$ cat src/rtl/pwm_deadtime.sv
// pwm_deadtime: complementary gate drive with programmable dead bands, enable gating and latched fault.
module pwm_deadtime #(
  parameter int DT_W = 8
) (
  input  logic            clk,
  input  logic            rst,
  input  logic            i_pwm,
  input  logic            i_en,
  input  logic [DT_W-1:0] i_dt_rise,
  input  logic [DT_W-1:0] i_dt_fall,
  input  logic            i_fault,
  input  logic            i_fault_clr,
  output logic            o_hi,
  output logic            o_lo,
  output logic            o_dead,
  output logic            o_fault
);
  typedef enum logic [2:0] {IDLE, LO_ON, DT_RISE, HI_ON, DT_FALL} state_t;
  state_t state_q, state_d;
  logic [DT_W-1:0] cnt_q, cnt_d;
  logic fault_q, fault_d;
  always_ff @(posedge clk or negedge rst) begin
    if (!rst) begin
      state_q <= IDLE;
      cnt_q   <= '0;
      fault_q <= 1'b0;
    end else begin
      state_q <= state_d;
      cnt_q   <= cnt_d;
      fault_q <= fault_d;
    end
  end
  // a pwm reversal inside a dead band aborts it: the opposite switch never turned on
  always_comb begin
    state_d = state_q;
    cnt_d   = cnt_q;
    fault_d = i_fault | (fault_q & ~i_fault_clr);
    if (fault_q | i_fault | ~i_en) state_d = IDLE;
    else begin
      case (state_q)
        IDLE, LO_ON: begin
          state_d = i_pwm ? DT_RISE : LO_ON;
          cnt_d   = i_pwm ? i_dt_rise : cnt_q;
        end
        DT_RISE: begin
          state_d = !i_pwm ? LO_ON : (cnt_q == '0) ? HI_ON : DT_RISE;
          cnt_d   = (i_pwm && cnt_q != '0) ? cnt_q - DT_W'(1) : cnt_q;
        end
        HI_ON: begin
          state_d = i_pwm ? HI_ON : DT_FALL;
          cnt_d   = i_pwm ? cnt_q : i_dt_fall;
        end
        DT_FALL: begin
          state_d = i_pwm ? HI_ON : (cnt_q == '0) ? LO_ON : DT_FALL;
          cnt_d   = (!i_pwm && cnt_q != '0) ? cnt_q - DT_W'(1) : cnt_q;
        end
        default: state_d = IDLE;
      endcase
    end
  end
  assign o_hi    = (state_q == HI_ON);
  assign o_lo    = (state_q == LO_ON);
  assign o_dead  = (state_q == DT_RISE) || (state_q == DT_FALL);
  assign o_fault = fault_q;
endmodule

$ cat config.mk
export PLATFORM = ihp-sg13g2
export DESIGN_NAME = pwm_deadtime
export DESIGN_NICKNAME = d
export VERILOG_FILES = /design/src/rtl/pwm_deadtime.sv
export SDC_FILE = /design/constraint.sdc
export NUM_CORES = 1
export LEC_CHECK = 0
export BUFFER_PORTS_ARGS = -buffer_cell sg13g2_buf_4
export CAP_MARGIN = 15
export CORE_UTILIZATION = 44
export DETAILED_ROUTE_END_ITERATION = 7
export PLACE_DENSITY = 0.68
export SETUP_SLACK_MARGIN = 0.5
export SLEW_MARGIN = 10
export SYNTH_ARGS = -nofsm -noshare
export SYNTH_HDL_FRONTEND = slang
export SYNTH_SLANG_ARGS = --single-unit
$ cat constraint.sdc
create_clock -name clk -period 1.36 [get_ports clk]
set_clock_uncertainty 0.2 [all_clocks]
set_input_delay 0.272 -clock clk [delete_from_list [all_inputs] [get_ports clk]]
set_output_delay 0.272 -clock clk [all_outputs]
set_load 0.1 [all_outputs]
$ cat ihp-sg13g2_excerpts/config.mk
# Some lines of ihp-sg13g2/config.mk
# A value set with ?= is a default, which the design's own settings replace.
export DONT_USE_CELLS += \
sg13g2_lgcp_1 \
sg13g2_sighold \
sg13g2_slgcp_1 \
sg13g2_dfrbp_2
export MIN_ROUTING_LAYER    ?= Metal2
export MAX_ROUTING_LAYER    ?= Metal5
$ cat ihp-sg13g2_excerpts/tech.lef
# Some lines of ihp-sg13g2/lef/sg13g2_tech.lef
LAYER Metal1
  TYPE ROUTING ;
  DIRECTION HORIZONTAL ;
  PITCH 0.42 ;
  WIDTH 0.16 ;
END Metal1
LAYER Metal2
  TYPE ROUTING ;
  DIRECTION VERTICAL ;
  PITCH 0.48 ;
  WIDTH 0.20 ;
END Metal2
LAYER Metal3
  TYPE ROUTING ;
  DIRECTION HORIZONTAL ;
  PITCH 0.42 ;
  WIDTH 0.20 ;
END Metal3
LAYER Metal4
  TYPE ROUTING ;
  DIRECTION VERTICAL ;
  PITCH 0.48 ;
  WIDTH 0.20 ;
END Metal4
LAYER Metal5
  TYPE ROUTING ;
  DIRECTION HORIZONTAL ;
  PITCH 0.42 ;
  WIDTH 0.20 ;
END Metal5
# Some lines of ihp-sg13g2/lef/sg13g2_stdcell.lef
SITE CoreSite
  CLASS CORE ;
  SIZE 0.48 BY 3.78 ;
END CoreSite
$ cat ihp-sg13g2_excerpts/setRC.tcl
# Some lines of ihp-sg13g2/setRC.tcl
# kohm/um and pF/um, for estimates until the routed wires are extracted.
set_layer_rc -layer Metal2 -resistance 2.53519E-03 -capacitance 1.69121E-04
set_layer_rc -layer Metal3 -resistance 1.54329E-03 -capacitance 1.82832E-04
set_layer_rc -layer Metal4 -resistance 6.31424E-04 -capacitance 1.66454E-04
set_layer_rc -layer Metal5 -resistance 6.84051E-04 -capacitance 8.57431E-05
set_wire_rc -signal -resistance 2.07259E-03 -capacitance 1.73072E-04
set_wire_rc -clock -resistance 2.48603E-03 -capacitance 1.44812E-04
$ cat ihp-sg13g2_excerpts/cells.lib
/* Excerpt of the cell library that the flow read, with its values unchanged. Cells: for some kinds
   of gate, the type with the most instances after synthesis of run 1. It also covers part of the
   worst setup path after layout of run 1. Some of that path's arcs have their delay table, in full.
   Where several tables fit an arc's edges, the slowest sets its delay; tables that set no delay on
   this path are left out. The other tables are samples, cut to their first index points. Everything
   else is left out. */
/* ihp-sg13g2/lib/sg13g2_stdcell_typ_1p20V_25C.lib */
library (sg13g2_stdcell_typ_1p20V_25C) {
  delay_model : table_lookup;
  capacitive_load_unit (1,pf);
  leakage_power_unit : "1pW";
  time_unit : "1ns";
  voltage_unit : "1V";
  nom_temperature : 25;
  nom_voltage : 1.2;
  operating_conditions (sg13g2_stdcell_typ_1p20V_25C) {
    process : 1;
    temperature : 25;
    voltage : 1.2;
  }
  lu_table_template (TIMING_DELAY_7x7ds1) {
    variable_1 : input_net_transition;
    variable_2 : total_output_net_capacitance;
  }
  power_lut_template (passive_POWER_7x1ds1) {
    variable_1 : input_transition_time;
  }
  cell (sg13g2_a22oi_1) {
    area : 10.8486;
    cell_leakage_power : 138.865;
    pin (Y) {
      direction : "output";
      function : "!((A1*A2)+(B1*B2))";
      max_capacitance : 0.3;
    }
    pin (A1) {
      direction : "input";
      capacitance : 0.00310361;
      rise_capacitance : 0.00308057;
      fall_capacitance : 0.00312665;
    }
    pin (A2) {
      direction : "input";
      capacitance : 0.00309569;
      rise_capacitance : 0.00314706;
      fall_capacitance : 0.00304433;
    }
    pin (B1) {
      direction : "input";
      capacitance : 0.00303787;
      rise_capacitance : 0.00317505;
      fall_capacitance : 0.0029007;
    }
    pin (B2) {
      direction : "input";
      capacitance : 0.00301539;
      rise_capacitance : 0.00307879;
      fall_capacitance : 0.002952;
    }
  }
  cell (sg13g2_dfrbpq_1) {
    area : 48.9888;
    cell_leakage_power : 510.516;
    pin (Q) {
      direction : "output";
      function : "IQ";
      max_capacitance : 0.3;
    }
    pin (CLK) {
      direction : "input";
      capacitance : 0.00276968;
      rise_capacitance : 0.00296935;
      fall_capacitance : 0.00253673;
      internal_power () {
        rise_power (passive_POWER_7x1ds1) {
          index_1 ("0.0186, 0.0966, 0.174");
          values ( \
            "0.0110468, 0.0106605, 0.0106869" \
          );
        }
      }
    }
    pin (D) {
      direction : "input";
      capacitance : 0.00141962;
      rise_capacitance : 0.00140953;
      fall_capacitance : 0.00142972;
    }
    pin (RESET_B) {
      direction : "input";
      capacitance : 0.00508666;
      rise_capacitance : 0.00509659;
      fall_capacitance : 0.00507838;
    }
    ff (IQ,IQN) {
      clear : "RESET_B'";
      clocked_on : "CLK";
      next_state : "D";
    }
  }
  cell (sg13g2_dfrbpq_2) {
    area : 50.8032;
    pin (Q) {
      direction : "output";
      function : "IQ";
      max_capacitance : 0.6;
      timing () {
        related_pin : "CLK";
        timing_sense : non_unate;
        timing_type : rising_edge;
        cell_fall (TIMING_DELAY_7x7ds1) {
          index_1 ("0.0186, 0.0966, 0.174, 0.3294, 0.6408, 1.263, 2.5074");
          index_2 ("0.001, 0.0468, 0.078, 0.1296, 0.216, 0.36, 0.6");
          values ( \
            "0.166796, 0.229169, 0.264228, 0.321604, 0.417295, 0.576601, 0.841756", \
            "0.204373, 0.266674, 0.301771, 0.359087, 0.454836, 0.614001, 0.879566", \
            "0.229688, 0.291984, 0.327085, 0.384473, 0.480137, 0.639458, 0.904642", \
            "0.266348, 0.328652, 0.363775, 0.42114, 0.516847, 0.676008, 0.941281", \
            "0.317347, 0.379652, 0.414753, 0.472102, 0.567793, 0.727, 0.992259", \
            "0.386113, 0.448498, 0.483598, 0.540978, 0.636648, 0.795895, 1.06114", \
            "0.47277, 0.535037, 0.570129, 0.627507, 0.723248, 0.882508, 1.14765" \
          );
        }
      }
    }
    pin (CLK) {
      direction : "input";
      capacitance : 0.00277906;
      rise_capacitance : 0.00297907;
      fall_capacitance : 0.00254571;
    }
    pin (D) {
      direction : "input";
      capacitance : 0.00142328;
      rise_capacitance : 0.00141333;
      fall_capacitance : 0.00143324;
    }
    pin (RESET_B) {
      direction : "input";
      capacitance : 0.00513072;
      rise_capacitance : 0.00514108;
      fall_capacitance : 0.00512209;
    }
    ff (IQ,IQN) {
      clear : "RESET_B'";
      clocked_on : "CLK";
      next_state : "D";
    }
  }
  cell (sg13g2_inv_1) {
    area : 5.4432;
    cell_leakage_power : 63.0032;
    pin (Y) {
      direction : "output";
      function : "!(A)";
      max_capacitance : 0.3;
    }
    pin (A) {
      direction : "input";
      capacitance : 0.00286745;
      rise_capacitance : 0.0029192;
      fall_capacitance : 0.00281571;
    }
  }
  cell (sg13g2_nor2_1) {
    area : 7.2576;
    cell_leakage_power : 82.9235;
    pin (Y) {
      direction : "output";
      function : "!(A+B)";
      max_capacitance : 0.3;
    }
    pin (A) {
      direction : "input";
      capacitance : 0.00304068;
      rise_capacitance : 0.00301218;
      fall_capacitance : 0.00306918;
    }
    pin (B) {
      direction : "input";
      capacitance : 0.00291906;
      rise_capacitance : 0.00299277;
      fall_capacitance : 0.00284534;
    }
  }
  cell (sg13g2_o21ai_1) {
    area : 9.072;
    cell_leakage_power : 126.64;
    pin (Y) {
      direction : "output";
      function : "!((A1+A2)*B1)";
      max_capacitance : 0.3;
    }
    pin (A1) {
      direction : "input";
      capacitance : 0.00337155;
      rise_capacitance : 0.00346418;
      fall_capacitance : 0.00327892;
    }
    pin (A2) {
      direction : "input";
      capacitance : 0.0033406;
      rise_capacitance : 0.00352754;
      fall_capacitance : 0.00315366;
    }
    pin (B1) {
      direction : "input";
      capacitance : 0.00320963;
      rise_capacitance : 0.00329962;
      fall_capacitance : 0.00311964;
    }
  }
  cell (sg13g2_or2_2) {
    area : 10.8864;
    pin (X) {
      direction : "output";
      function : "(A+B)";
      max_capacitance : 0.6;
      timing () {
        related_pin : "A";
        timing_sense : positive_unate;
        timing_type : combinational;
        cell_fall (TIMING_DELAY_7x7ds1) {
          index_1 ("0.0186, 0.0966, 0.174, 0.3294, 0.6408, 1.263, 2.5074");
          index_2 ("0.001, 0.0468, 0.078, 0.1296, 0.216, 0.36, 0.6");
          values ( \
            "0.120569, 0.199018, 0.236608, 0.295678, 0.392412, 0.552065, 0.817967", \
            "0.151225, 0.230196, 0.268125, 0.327146, 0.423749, 0.583564, 0.849459", \
            "0.174911, 0.254961, 0.293035, 0.352274, 0.448916, 0.608921, 0.875103", \
            "0.212216, 0.295897, 0.334406, 0.393909, 0.490658, 0.650561, 0.916336", \
            "0.266902, 0.357146, 0.396738, 0.457039, 0.553795, 0.713829, 0.97956", \
            "0.340435, 0.4432, 0.485506, 0.547161, 0.643461, 0.802925, 1.06844", \
            "0.437949, 0.558947, 0.605648, 0.670843, 0.770231, 0.931074, 1.19526" \
          );
        }
      }
    }
    pin (A) {
      direction : "input";
      capacitance : 0.00245609;
      rise_capacitance : 0.00244437;
      fall_capacitance : 0.00246782;
    }
    pin (B) {
      direction : "input";
      capacitance : 0.00228363;
      rise_capacitance : 0.00233603;
      fall_capacitance : 0.00223122;
    }
  }
  cell (sg13g2_xnor2_1) {
    area : 14.5152;
    pin (Y) {
      direction : "output";
      function : "!(A^B)";
      max_capacitance : 0.3;
      timing () {
        related_pin : "B";
        timing_sense : positive_unate;
        timing_type : combinational;
        when : "A";
        cell_fall (TIMING_DELAY_7x7ds1) {
          index_1 ("0.0186, 0.0966, 0.174, 0.3294, 0.6408, 1.263, 2.5074");
          index_2 ("0.001, 0.0234, 0.039, 0.0648, 0.108, 0.18, 0.3");
          values ( \
            "0.0719399, 0.16319, 0.226812, 0.332832, 0.510714, 0.807499, 1.30246", \
            "0.103958, 0.197621, 0.261463, 0.36738, 0.544958, 0.841922, 1.3369", \
            "0.124748, 0.219568, 0.283388, 0.389361, 0.566959, 0.863857, 1.35867", \
            "0.154555, 0.252014, 0.315671, 0.421833, 0.598694, 0.895938, 1.39053", \
            "0.19492, 0.296388, 0.360298, 0.466335, 0.643191, 0.939194, 1.43381", \
            "0.244924, 0.354675, 0.419307, 0.524735, 0.701758, 0.997893, 1.49123", \
            "0.304219, 0.432399, 0.497355, 0.60497, 0.782212, 1.07803, 1.5721" \
          );
        }
      }
    }
    pin (A) {
      direction : "input";
      capacitance : 0.00562179;
      rise_capacitance : 0.00565498;
      fall_capacitance : 0.0055886;
    }
    pin (B) {
      direction : "input";
      capacitance : 0.00508831;
      rise_capacitance : 0.00510961;
      fall_capacitance : 0.00506701;
    }
  }
}
# The excerpt's cells in the synthesized netlist of run 1
# synth_cell_usage
lib_cell	n	total_area_um2
o21ai_1	21	190.5
nor2_1	17	123.4
dfrbpq_1	12	587.9
inv_1	10	54.4
a22oi_1	8	86.8
xnor2_1	1	14.5
other types (22)	59	664.1
total	128	1721.6

# Slew, load and delay along the final worst setup path of run 1
# Loads are pin plus wire capacitance. Wire resistance can move a delay away from a plain table lookup.
# layout_launch
path_type	reg-to-output
launch_clk_at_ns	0.1780
# layout_arcs
lib_cell	pins	edge_in_out	input_wire_delay_ns	in_slew_ns	load_pF	cell_delay_ns
dfrbpq_2	CLK to Q	rise to fall	0.0000	0.0787	0.0258	0.2293
xnor2_1	B to Y	fall to fall	0.0004	0.0520	0.0063	0.1076
or2_2	A to X	fall to fall	0.0000	0.0570	0.0466	0.2136
inv_16	A to Y	fall to rise	0.0005	0.0957	0.0268	0.0399
buf_16	A to X	rise to rise	0.0004	0.0296	0.1026	0.0807
# layout_path_end
arrival_time_ns	0.8519
t_required_ns	0.8880
path_slack_ns	0.0361

==> results.toml, run 1 <==
[run]
cap_violations = 0

[placement]
dp_hpwl_um = 3080
placedCellCount = 157
portBuffers = 25
gp_congestion = 0.485
dpl_cell_area_mm2 = 0.00214

[die]
die_area_mm2 = 0.00952
core_mm2 = 0.00374
io_pins = 26
fp-row-count = 16
start_util = 0.460
die_y_um = 97.6
taps = 0
die_w_um = 97.6

[route]
drt_iter0_markers = 148
wl_metal4_um = 361
ant_nets = 0
vias_per_cell = 6.22
drc = 0
wl_metal3_um = 1870
via_count = 1170
wl_metal2_um = 2170
drt_pass1_iterations = 4
wl_per_cell_um = 23.5
wl_um = 4420

[logic_synthesis]
synth_cell_types = 28
yosys.area_share.xor_xnor = 0.00843
synth_top_area_frac = 0.341
ys_top_cells_by_area = "dfrbpq_1, o21ai_1, nor2_1, a22oi_1, nand2b_1"
synth.area.mux_share = 0.0211
synth_compound_area_frac = 0.271
yosysTopAreaCell = "dfrbpq_1"
yosysWarnings = 1
syn_inst = 128
ys_seq_elements = 12
postSynthAreaPerCell_um2 = 13.5
synth_comb_area_leader = "simple AND/OR/NAND/NOR gates"
syn_area_mm2 = 0.00172
syn_nets = 150
synthSimpleGateAreaFrac = 0.279
yosysSeqAreaShare = 0.341

[power]
vdd_ir_drop_max_mv = 3.86
leakagePower_uw = 0.0972
power_density_mw_per_mm2 = 351
power_uw = 912

[worst_setup_path]
critPathLaunchType = "flop"
arrival_ns = 0.85
cp.required_ns = 0.89
cp_max_fo = 6
end_kind = "output port"
startpoint = "state_q[1]"
rr_worst_depth = 7
path_class = "reg -> out"
reg2reg_from = "state_q[2]"

[sta]
finalHoldViolations = 0
setup_viol = 0
rsz0062_at_grt = "true"
setup-tns-final_ns = 0
maxSlewHeadroom = 0.913
worst_slew_pin_slew_ns = 0.217
drv_slew = 0
drv_fanout = 0
post-route-period-util = 0.973
fmax_mhz = 755
period_minus_slack_ns = 1.32

[cells_and_area]
diodes = 0
final_area_mm2 = 0.00259
final_cell_mix = "buf_1, o21ai_1, buf_4, nor2_1"
drive_gt1_frac = 0.330
fin_util = 0.693
layout.cells.non_filler = 188
syn2layout_area_growth_pct = 50.7
fin_nets = 211
final_common_cell = "buf_1"

[cts]
cts_buffer_depth = 2
clkSinkCount = 12
cts-buffers-inserted = 3
cts_tree = "done"
htree_num_levels = 1
cts_root_buf = "buf_2"
cts_hold_buf = 0
clkLatencyLatePin_ns = 0.18
path_clk_slew_ns = 0.08

[grt]
grt_pass1_wl_um = 6940
track_usage = 0.0662
grt_max_degree = 9
grt_pass1_vias = 1120
grt-ovfl-total = 0
grt_antenna_before_repair = 0

[worst_hold_path]
hp-class = "in -> reg"
worstHoldStart = "i_fault"
hold-path-cell-count = 2

[run_status]
status = "complete, no violations"
[Yosys cell counts]
cell / instances
nor3_1: 2
nand3b_1: 1
mux2_1: 2
and2_1: 4
buf_1: 3
nor4_1: 1
buf_2: 2
dfrbpq_1: 12
a221oi_1: 4
or3_1: 1
o21ai_1: 21
buf_8: 1
a21oi_1: 7
xnor2_1: 1
nand2_1: 4
a21oi_2: 2
nand3_1: 4
a21o_1: 3
a22oi_1: 8
nor2b_1: 2
or2_1: 2
and3_1: 1
nand2b_1: 8
nor4_2: 3
nor2_1: 17
or4_1: 1
inv_1: 10
inv_8: 1
[final timing paths]
check	endpoint	slack, ns
max in group asynchronous	cnt_q[5]	0.59
setup / recovery	o_dead	0.04
setup reg to reg	cnt_q[7]	0.04
hold reg to reg	cnt_q[1]	0.13
hold / removal	o_fault	0.05
min in group asynchronous	cnt_q[1]	0.09
[registers in the layout (all words and copies together), names as in the netlist]
name     cells
cnt_q        8
state_q      3
o_fault      1
[critical path, cell delays in order (launching register included)]
cell      delay, ns
dfrbpq_2       0.23
xnor2_1        0.11
or2_2          0.21
inv_16         0.04
buf_16         0.08
[layout make-up]
type,instances,area [um^2]
Fill cell,172,1150
Multi-Input combinational cell,99,1030
Timing Repair Buffer,62,842
Sequential cell,12,599
Inverter,11,94.3
Clock buffer,4,34.5
[routing by layer]
metal,global-route usage,vias up,part of all wire
Metal1,-,584,-
Metal2,0.175,532,0.49
Metal3,0.0999,52,0.42
Metal4,0,2,0.082
Metal5,0,-,0.0034
[metrics by stage]
step	worst slack, ns	hold WS (ns)
after floorplan	0.108	0.0968
after global placement	0.0552	0.117
after detailed placement	0.0521	0.122
after CTS	0.0395	0.0502
after global routing	-0.0237	0.0393
final	0.0361	0.0545
[repair_timing]
item,4_1_cts,5_1_grt
pin swaps,9,10
hold endpoints to repair,0,0
endpoints found under the setup margin,15,15
setup buffers,19,8
gates cloned,0,0
resized for setup,22,12
[report_power, final]
group / switching (uW) / internal [uW]
Clock: 79.5 / 52.6
Combinational: 95.1 / 103
Sequential: 42.5 / 539
[cells by family after synthesis]
family          Yosys count
flops                    12
simple gates             51
compound gates           45
buf+inv                  17
mux                       2
xor+xnor                  1
Note: power is estimated with default switching activity, not from simulation.
==> inputs of run 2 (changes only) <==
Settings changed: CORE_AREA from default to 18 18 81 84, CORE_UTILIZATION 44 to default, DIE_AREA from default to 0 0 99 102.
==> run 2 against run 1 <==
Global-route usage is 0.29 points lower. Critical endpoint unchanged. Sequential power hardly changed. Largest power group unchanged. Critical path depth grew 1. The run now ends with negative setup slack unresolved. Setup slack worse by 0.086 ns.
==> results.toml, run 2 (same netlist as run 1, synthesis figures left out) <==
[run_status]
status = "finished with violations"
violations = "negative setup slack"

[cts]
cts-buffers-inserted = 3
htree_num_levels = 1
cts_tree = "done"
cts_buffer_depth = 2
cts_root_buf = "buf_2"
path_clk_slew_ns = 0.08
clkSinkCount = 12
clkLatencyLatePin_ns = 0.17

[worst_setup_path]
rr_worst_depth = 12
end_kind = "output port"
cp.required_ns = 0.89
r2r-end = "state_q[2]"
cp_max_fo = 3
path_class = "reg -> out"
r2r_setup_slack_ns = -0.02
arrival_ns = 0.94
critPathLaunchType = "flop"
reg2reg_from = "state_q[1]"

[route]
drc = 0
wl_metal3_um = 1890
via_count = 1172
wl_per_cell_um = 25.1
ant_nets = 0
wl_um = 4750
top_layer_used = "Metal4"
vias_per_cell = 6.20
drt_iter0_markers = 134
drt_pass1_iterations = 4
wl_metal2_um = 2440
wl_metal4_um = 422

[grt]
grt_antenna_before_repair = 0
grt_pass1_vias = 1140
grt_pass1_wl_um = 7050
grt-ovfl-total = 0
track_usage = 0.0633
grt_max_degree = 9

[die]
io_pins = 26
die_y_um = 102
die_area_mm2 = 0.0101
fp-row-count = 17
start_util = 0.429
taps = 0
die_w_um = 99
core_mm2 = 0.00401

[worst_hold_path]
hp-class = "in -> reg"
hold-path-cell-count = 2
worstHoldStart = "i_fault"
whs_endpoint = "o_fault"

[cells_and_area]
largest_reg_flops = 8
drive_gt1_frac = 0.381
final_cell_mix = "buf_1, buf_4, o21ai_1, nor2_1, buf_2"
layout.cells.non_filler = 189
fill_cells = 187
final_common_cell = "buf_1"
syn2layout_area_growth_pct = 52.1
diodes = 0
fin_nets = 212
largest-register = "cnt_q"

[placement]
placedCellCount = 158
portBuffers = 25
gp_congestion = 0.505
dp_hpwl_um = 3140

[run]
cap_violations = 0

[power]
vdd_ir_drop_max_mv = 6.11
power_uw = 913
power_density_mw_per_mm2 = 349
leakagePower_uw = 0.115

[sta]
post-route-period-util = 1.04
setup-tns-final_ns = -0.0971
fmax_mhz = 709
rsz0062_at_grt = "true"
finalHoldViolations = 0
period_minus_slack_ns = 1.41
drv_fanout = 0
worst_slew_pin_slew_ns = 0.250
setup_viol = 4
drv_slew = 0
maxSlewHeadroom = 0.900
setup_ws_ns = -0.0504
hold-worst-slack_ns = 0.0538
==> run 2: where the power goes <==
part           total [uW]  internal, uW  switching, uW
logic                 202           100            102
clock network         129          52.5           76.5
registers             582           542           39.9
==> run 2: worst max path at each step <==
stage,from,to,slack [ns],cells past startpoint
finish,state_q[1],o_dead,-0.05,5
global route,state_q[1],state_q[2],-0.13,12
CTS,state_q[1],o_dead,0.04,4
detailed placement,state_q[1],cnt_q[3],0.05,6
global placement,state_q[1],cnt_q[3],0.05,6
floorplan,state_q[2],cnt_q[6],0.11,7
==> run 2: stage by stage <==
stage / utilization / area (um^2) / setup slack (ns)
after floorplan: - / 1800 / 0.108
after global placement: 0.535 / 2140 / 0.0533
after detailed placement: 0.535 / 2140 / 0.0493
after CTS: 0.602 / 2410 / 0.0378
after global routing: 0.653 / 2620 / -0.126
final: 0.653 / 2620 / -0.0504
==> run 2: what timing repair did <==
action / 4_1_cts / 5_1_grt
hold buffers: 0 / 0
setup endpoints to repair: 15 / 15
pin swaps: 13 / 11
resized for setup: 16 / 22
setup buffers: 20 / 7
==> run 2: per-layer routing <==
| layer | global-route usage | vias up |
|---|---|---|
| Metal5 | 0 | - |
| Metal4 | 0.00423 | 0 |
| Metal3 | 0.0922 | 77 |
| Metal2 | 0.165 | 511 |
| Metal1 | - | 584 |
==> run 2: critical path: stages, from the launching register on <==
cell and delay [ns]:
dfrbpq_2 0.22, buf_2 0.08, xnor2_1 0.11, or2_2 0.22
inv_16 0.04, buf_16 0.08
==> run 2: layout make-up <==
class,instances,area (um^2),share of cell area
Multi-Input combinational cell,99,1060,0.403
Timing Repair Buffer,63,829,0.317
Sequential cell,12,602,0.230
Inverter,11,96.2,0.0367
Clock buffer,4,34.5,0.0132
==> inputs of run 3 (changes only) <==
Settings changed: CORE_AREA 18 18 81 84 to default, CORE_ASPECT_RATIO from default to 0.75, CORE_UTILIZATION from default to 30, DIE_AREA 0 0 99 102 to default, PLACE_DENSITY 0.68 to 0.5.
==> run 3 against run 2 <==
The run still ends with negative setup slack unresolved. Clock-buffer cell count did not move. Critical endpoint is now cnt_q[1]. Largest power group unchanged. Register-to-register slack about the same. Largest cell class unchanged. Flip-flop and latch count unchanged. Via count down 1.6%. Final cell count up 0.53%. Maximum frequency is 2.7% higher. Clock power increased by 33%. Worst hold slack gained 0.0064 ns. Sequential power about the same. Wire length shrank 0.38%.
==> results.toml, run 3 (same netlist as run 1, synthesis figures left out) <==
[worst_setup_path]
critPathLaunchType = "flop"
arrival_ns = 1.21
crit_chain = "buf_2 > nand2b_1 > o21ai_1 > a21o_1 > nand2_2 > o21ai_1"
cp.required_ns = 1.20
cpMostUsedCell = "o21ai_1"
path_class = "reg -> reg"
worst-path-buf-inv = 1
cpLargestDelayFamily = "compound AO/OA/AOI/OAI gates"
slowest_delay_ns = 0.21
cp_max_fo = 5
startpoint = "state_q[1]"
end_kind = "flop"
reg2reg_from = "state_q[1]"
crit_path_top_delay_cell = "dfrbpq_2"

[cts]
clkLatencyLatePin_ns = 0.18
cts_tree = "done"
path_clk_slew_ns = 0.05
cts_root_buf = "buf_4"
htree_num_levels = 1
clkSinkCount = 12
cts_buffer_depth = 2
cts-buffers-inserted = 3

[power]
vdd_ir_drop_max_mv = 2.17
power_uw = 957
p_sw_uw = 223
pwr-share-comb = 0.214
p_seq_frac = 0.607
power_density_mw_per_mm2 = 365
swShare = 0.233
leakagePower_uw = 0.184
power_frac_clock = 0.179
p_int_uw = 734

[sta]
period_minus_slack_ns = 1.37
setup_viol = 1
post-route-period-util = 1.01
hold-worst-slack_ns = 0.0602
rsz0062_at_grt = "true"
fmax_mhz = 728
setup_ws_ns = -0.0129
maxSlewHeadroom = 0.910
drv_slew = 0
worst_slew_pin_slew_ns = 0.225
drv_fanout = 0
finalHoldViolations = 0

[grt]
metal4_usage = 0.00369
grt_max_degree = 9
grtUsagemetal3 = 0.0832
metal2_usage = 0.141
grt_antenna_before_repair = 0
track_usage = 0.0544
busiest_layer = "Metal2"
grt_pass1_vias = 1202
grt-ovfl-total = 0
grt_pass1_wl_um = 7520

[die]
taps = 0
io_pins = 26
die_y_um = 101
fp-row-count = 16
die_w_um = 122
core_mm2 = 0.00525
die_area_mm2 = 0.0123
start_util = 0.328

[placement]
gp_congestion = 0.481
dp_hpwl_um = 3410
placedCellCount = 161
preCtsSetupSlack_ns = 0.0869
portBuffers = 25

[cells_and_area]
fin_util = 0.499
drive_gt1_frac = 0.332
final_cell_mix = "buf_1, buf_4, o21ai_1, nor2_1"
layout.cells.non_filler = 190
diodes = 0
final_common_cell = "buf_1"
fin_nets = 213
fill_cells = 322
largest_reg_flops = 8
syn2layout_area_growth_pct = 52.4
largest-register = "cnt_q"

[worst_hold_path]
worstHoldStart = "i_fault"
hp-class = "in -> reg"

[route]
drt_iter0_markers = 116
ant_nets = 0
via_count = 1153
vias_per_cell = 6.07
drc = 0
drt_pass1_iterations = 4
wl_per_cell_um = 24.9
wl_um = 4730

[run]
cap_violations = 0

[run_status]
violations = "negative setup slack"
status = "finished with violations"
## run 3: layout make-up
class / count / area [um^2] / area share
clock buffer: 4 / 50.8 / 0.0194
inverter: 11 / 96.2 / 0.0367
multi-input combinational: 99 / 1040 / 0.397
sequential: 12 / 599 / 0.228
timing repair buffer: 64 / 836 / 0.319
## run 3: path summary, 6_finish.rpt
path                              end  slack (ns)  cells after the start
max                          cnt_q[1]       -0.01                      6
min                           o_fault        0.06                      2
max reg2reg                  cnt_q[1]       -0.01                      6
min reg2reg                   o_fault        0.14                      1
max in group asynchronous    cnt_q[2]        0.61                      2
min in group asynchronous  state_q[1]        0.12                      1
## run 3: repair_timing
action                     CTS  global route
pin swaps                   16            13
resized for setup           17            14
setup buffers               20             5
hold buffers                 0             0
setup endpoints to repair   15            15
hold endpoints to repair     0             0
gates cloned                 0             0
## run 3: per-stage QoR
stage / area, um^2 / setup TNS, ns
after floorplan: 1800 / 0
after global placement: 2180 / 0
after detailed placement: 2180 / 0
after CTS: 2490 / 0
after global routing: 2620 / -0.451
final: 2620 / -0.0129
## run 3: metal layers
metal	part of all wire	wire length [um]
Metal5	0	0
Metal4	0.031	149
Metal3	0.46	2180
Metal2	0.51	2410
## run 3: power groups by stage
| stage | Combinational [uW] | Clock (uW) | Sequential (uW) |
|---|---|---|---|
| CTS | 193 | 173 | 579 |
| global placement | 177 | 0 | 584 |
| floorplan | 95.8 | 0 | 584 |
| finish | 205 | 172 | 581 |
| global route | 223 | 190 | 584 |
| detailed placement | 179 | 0 | 582 |
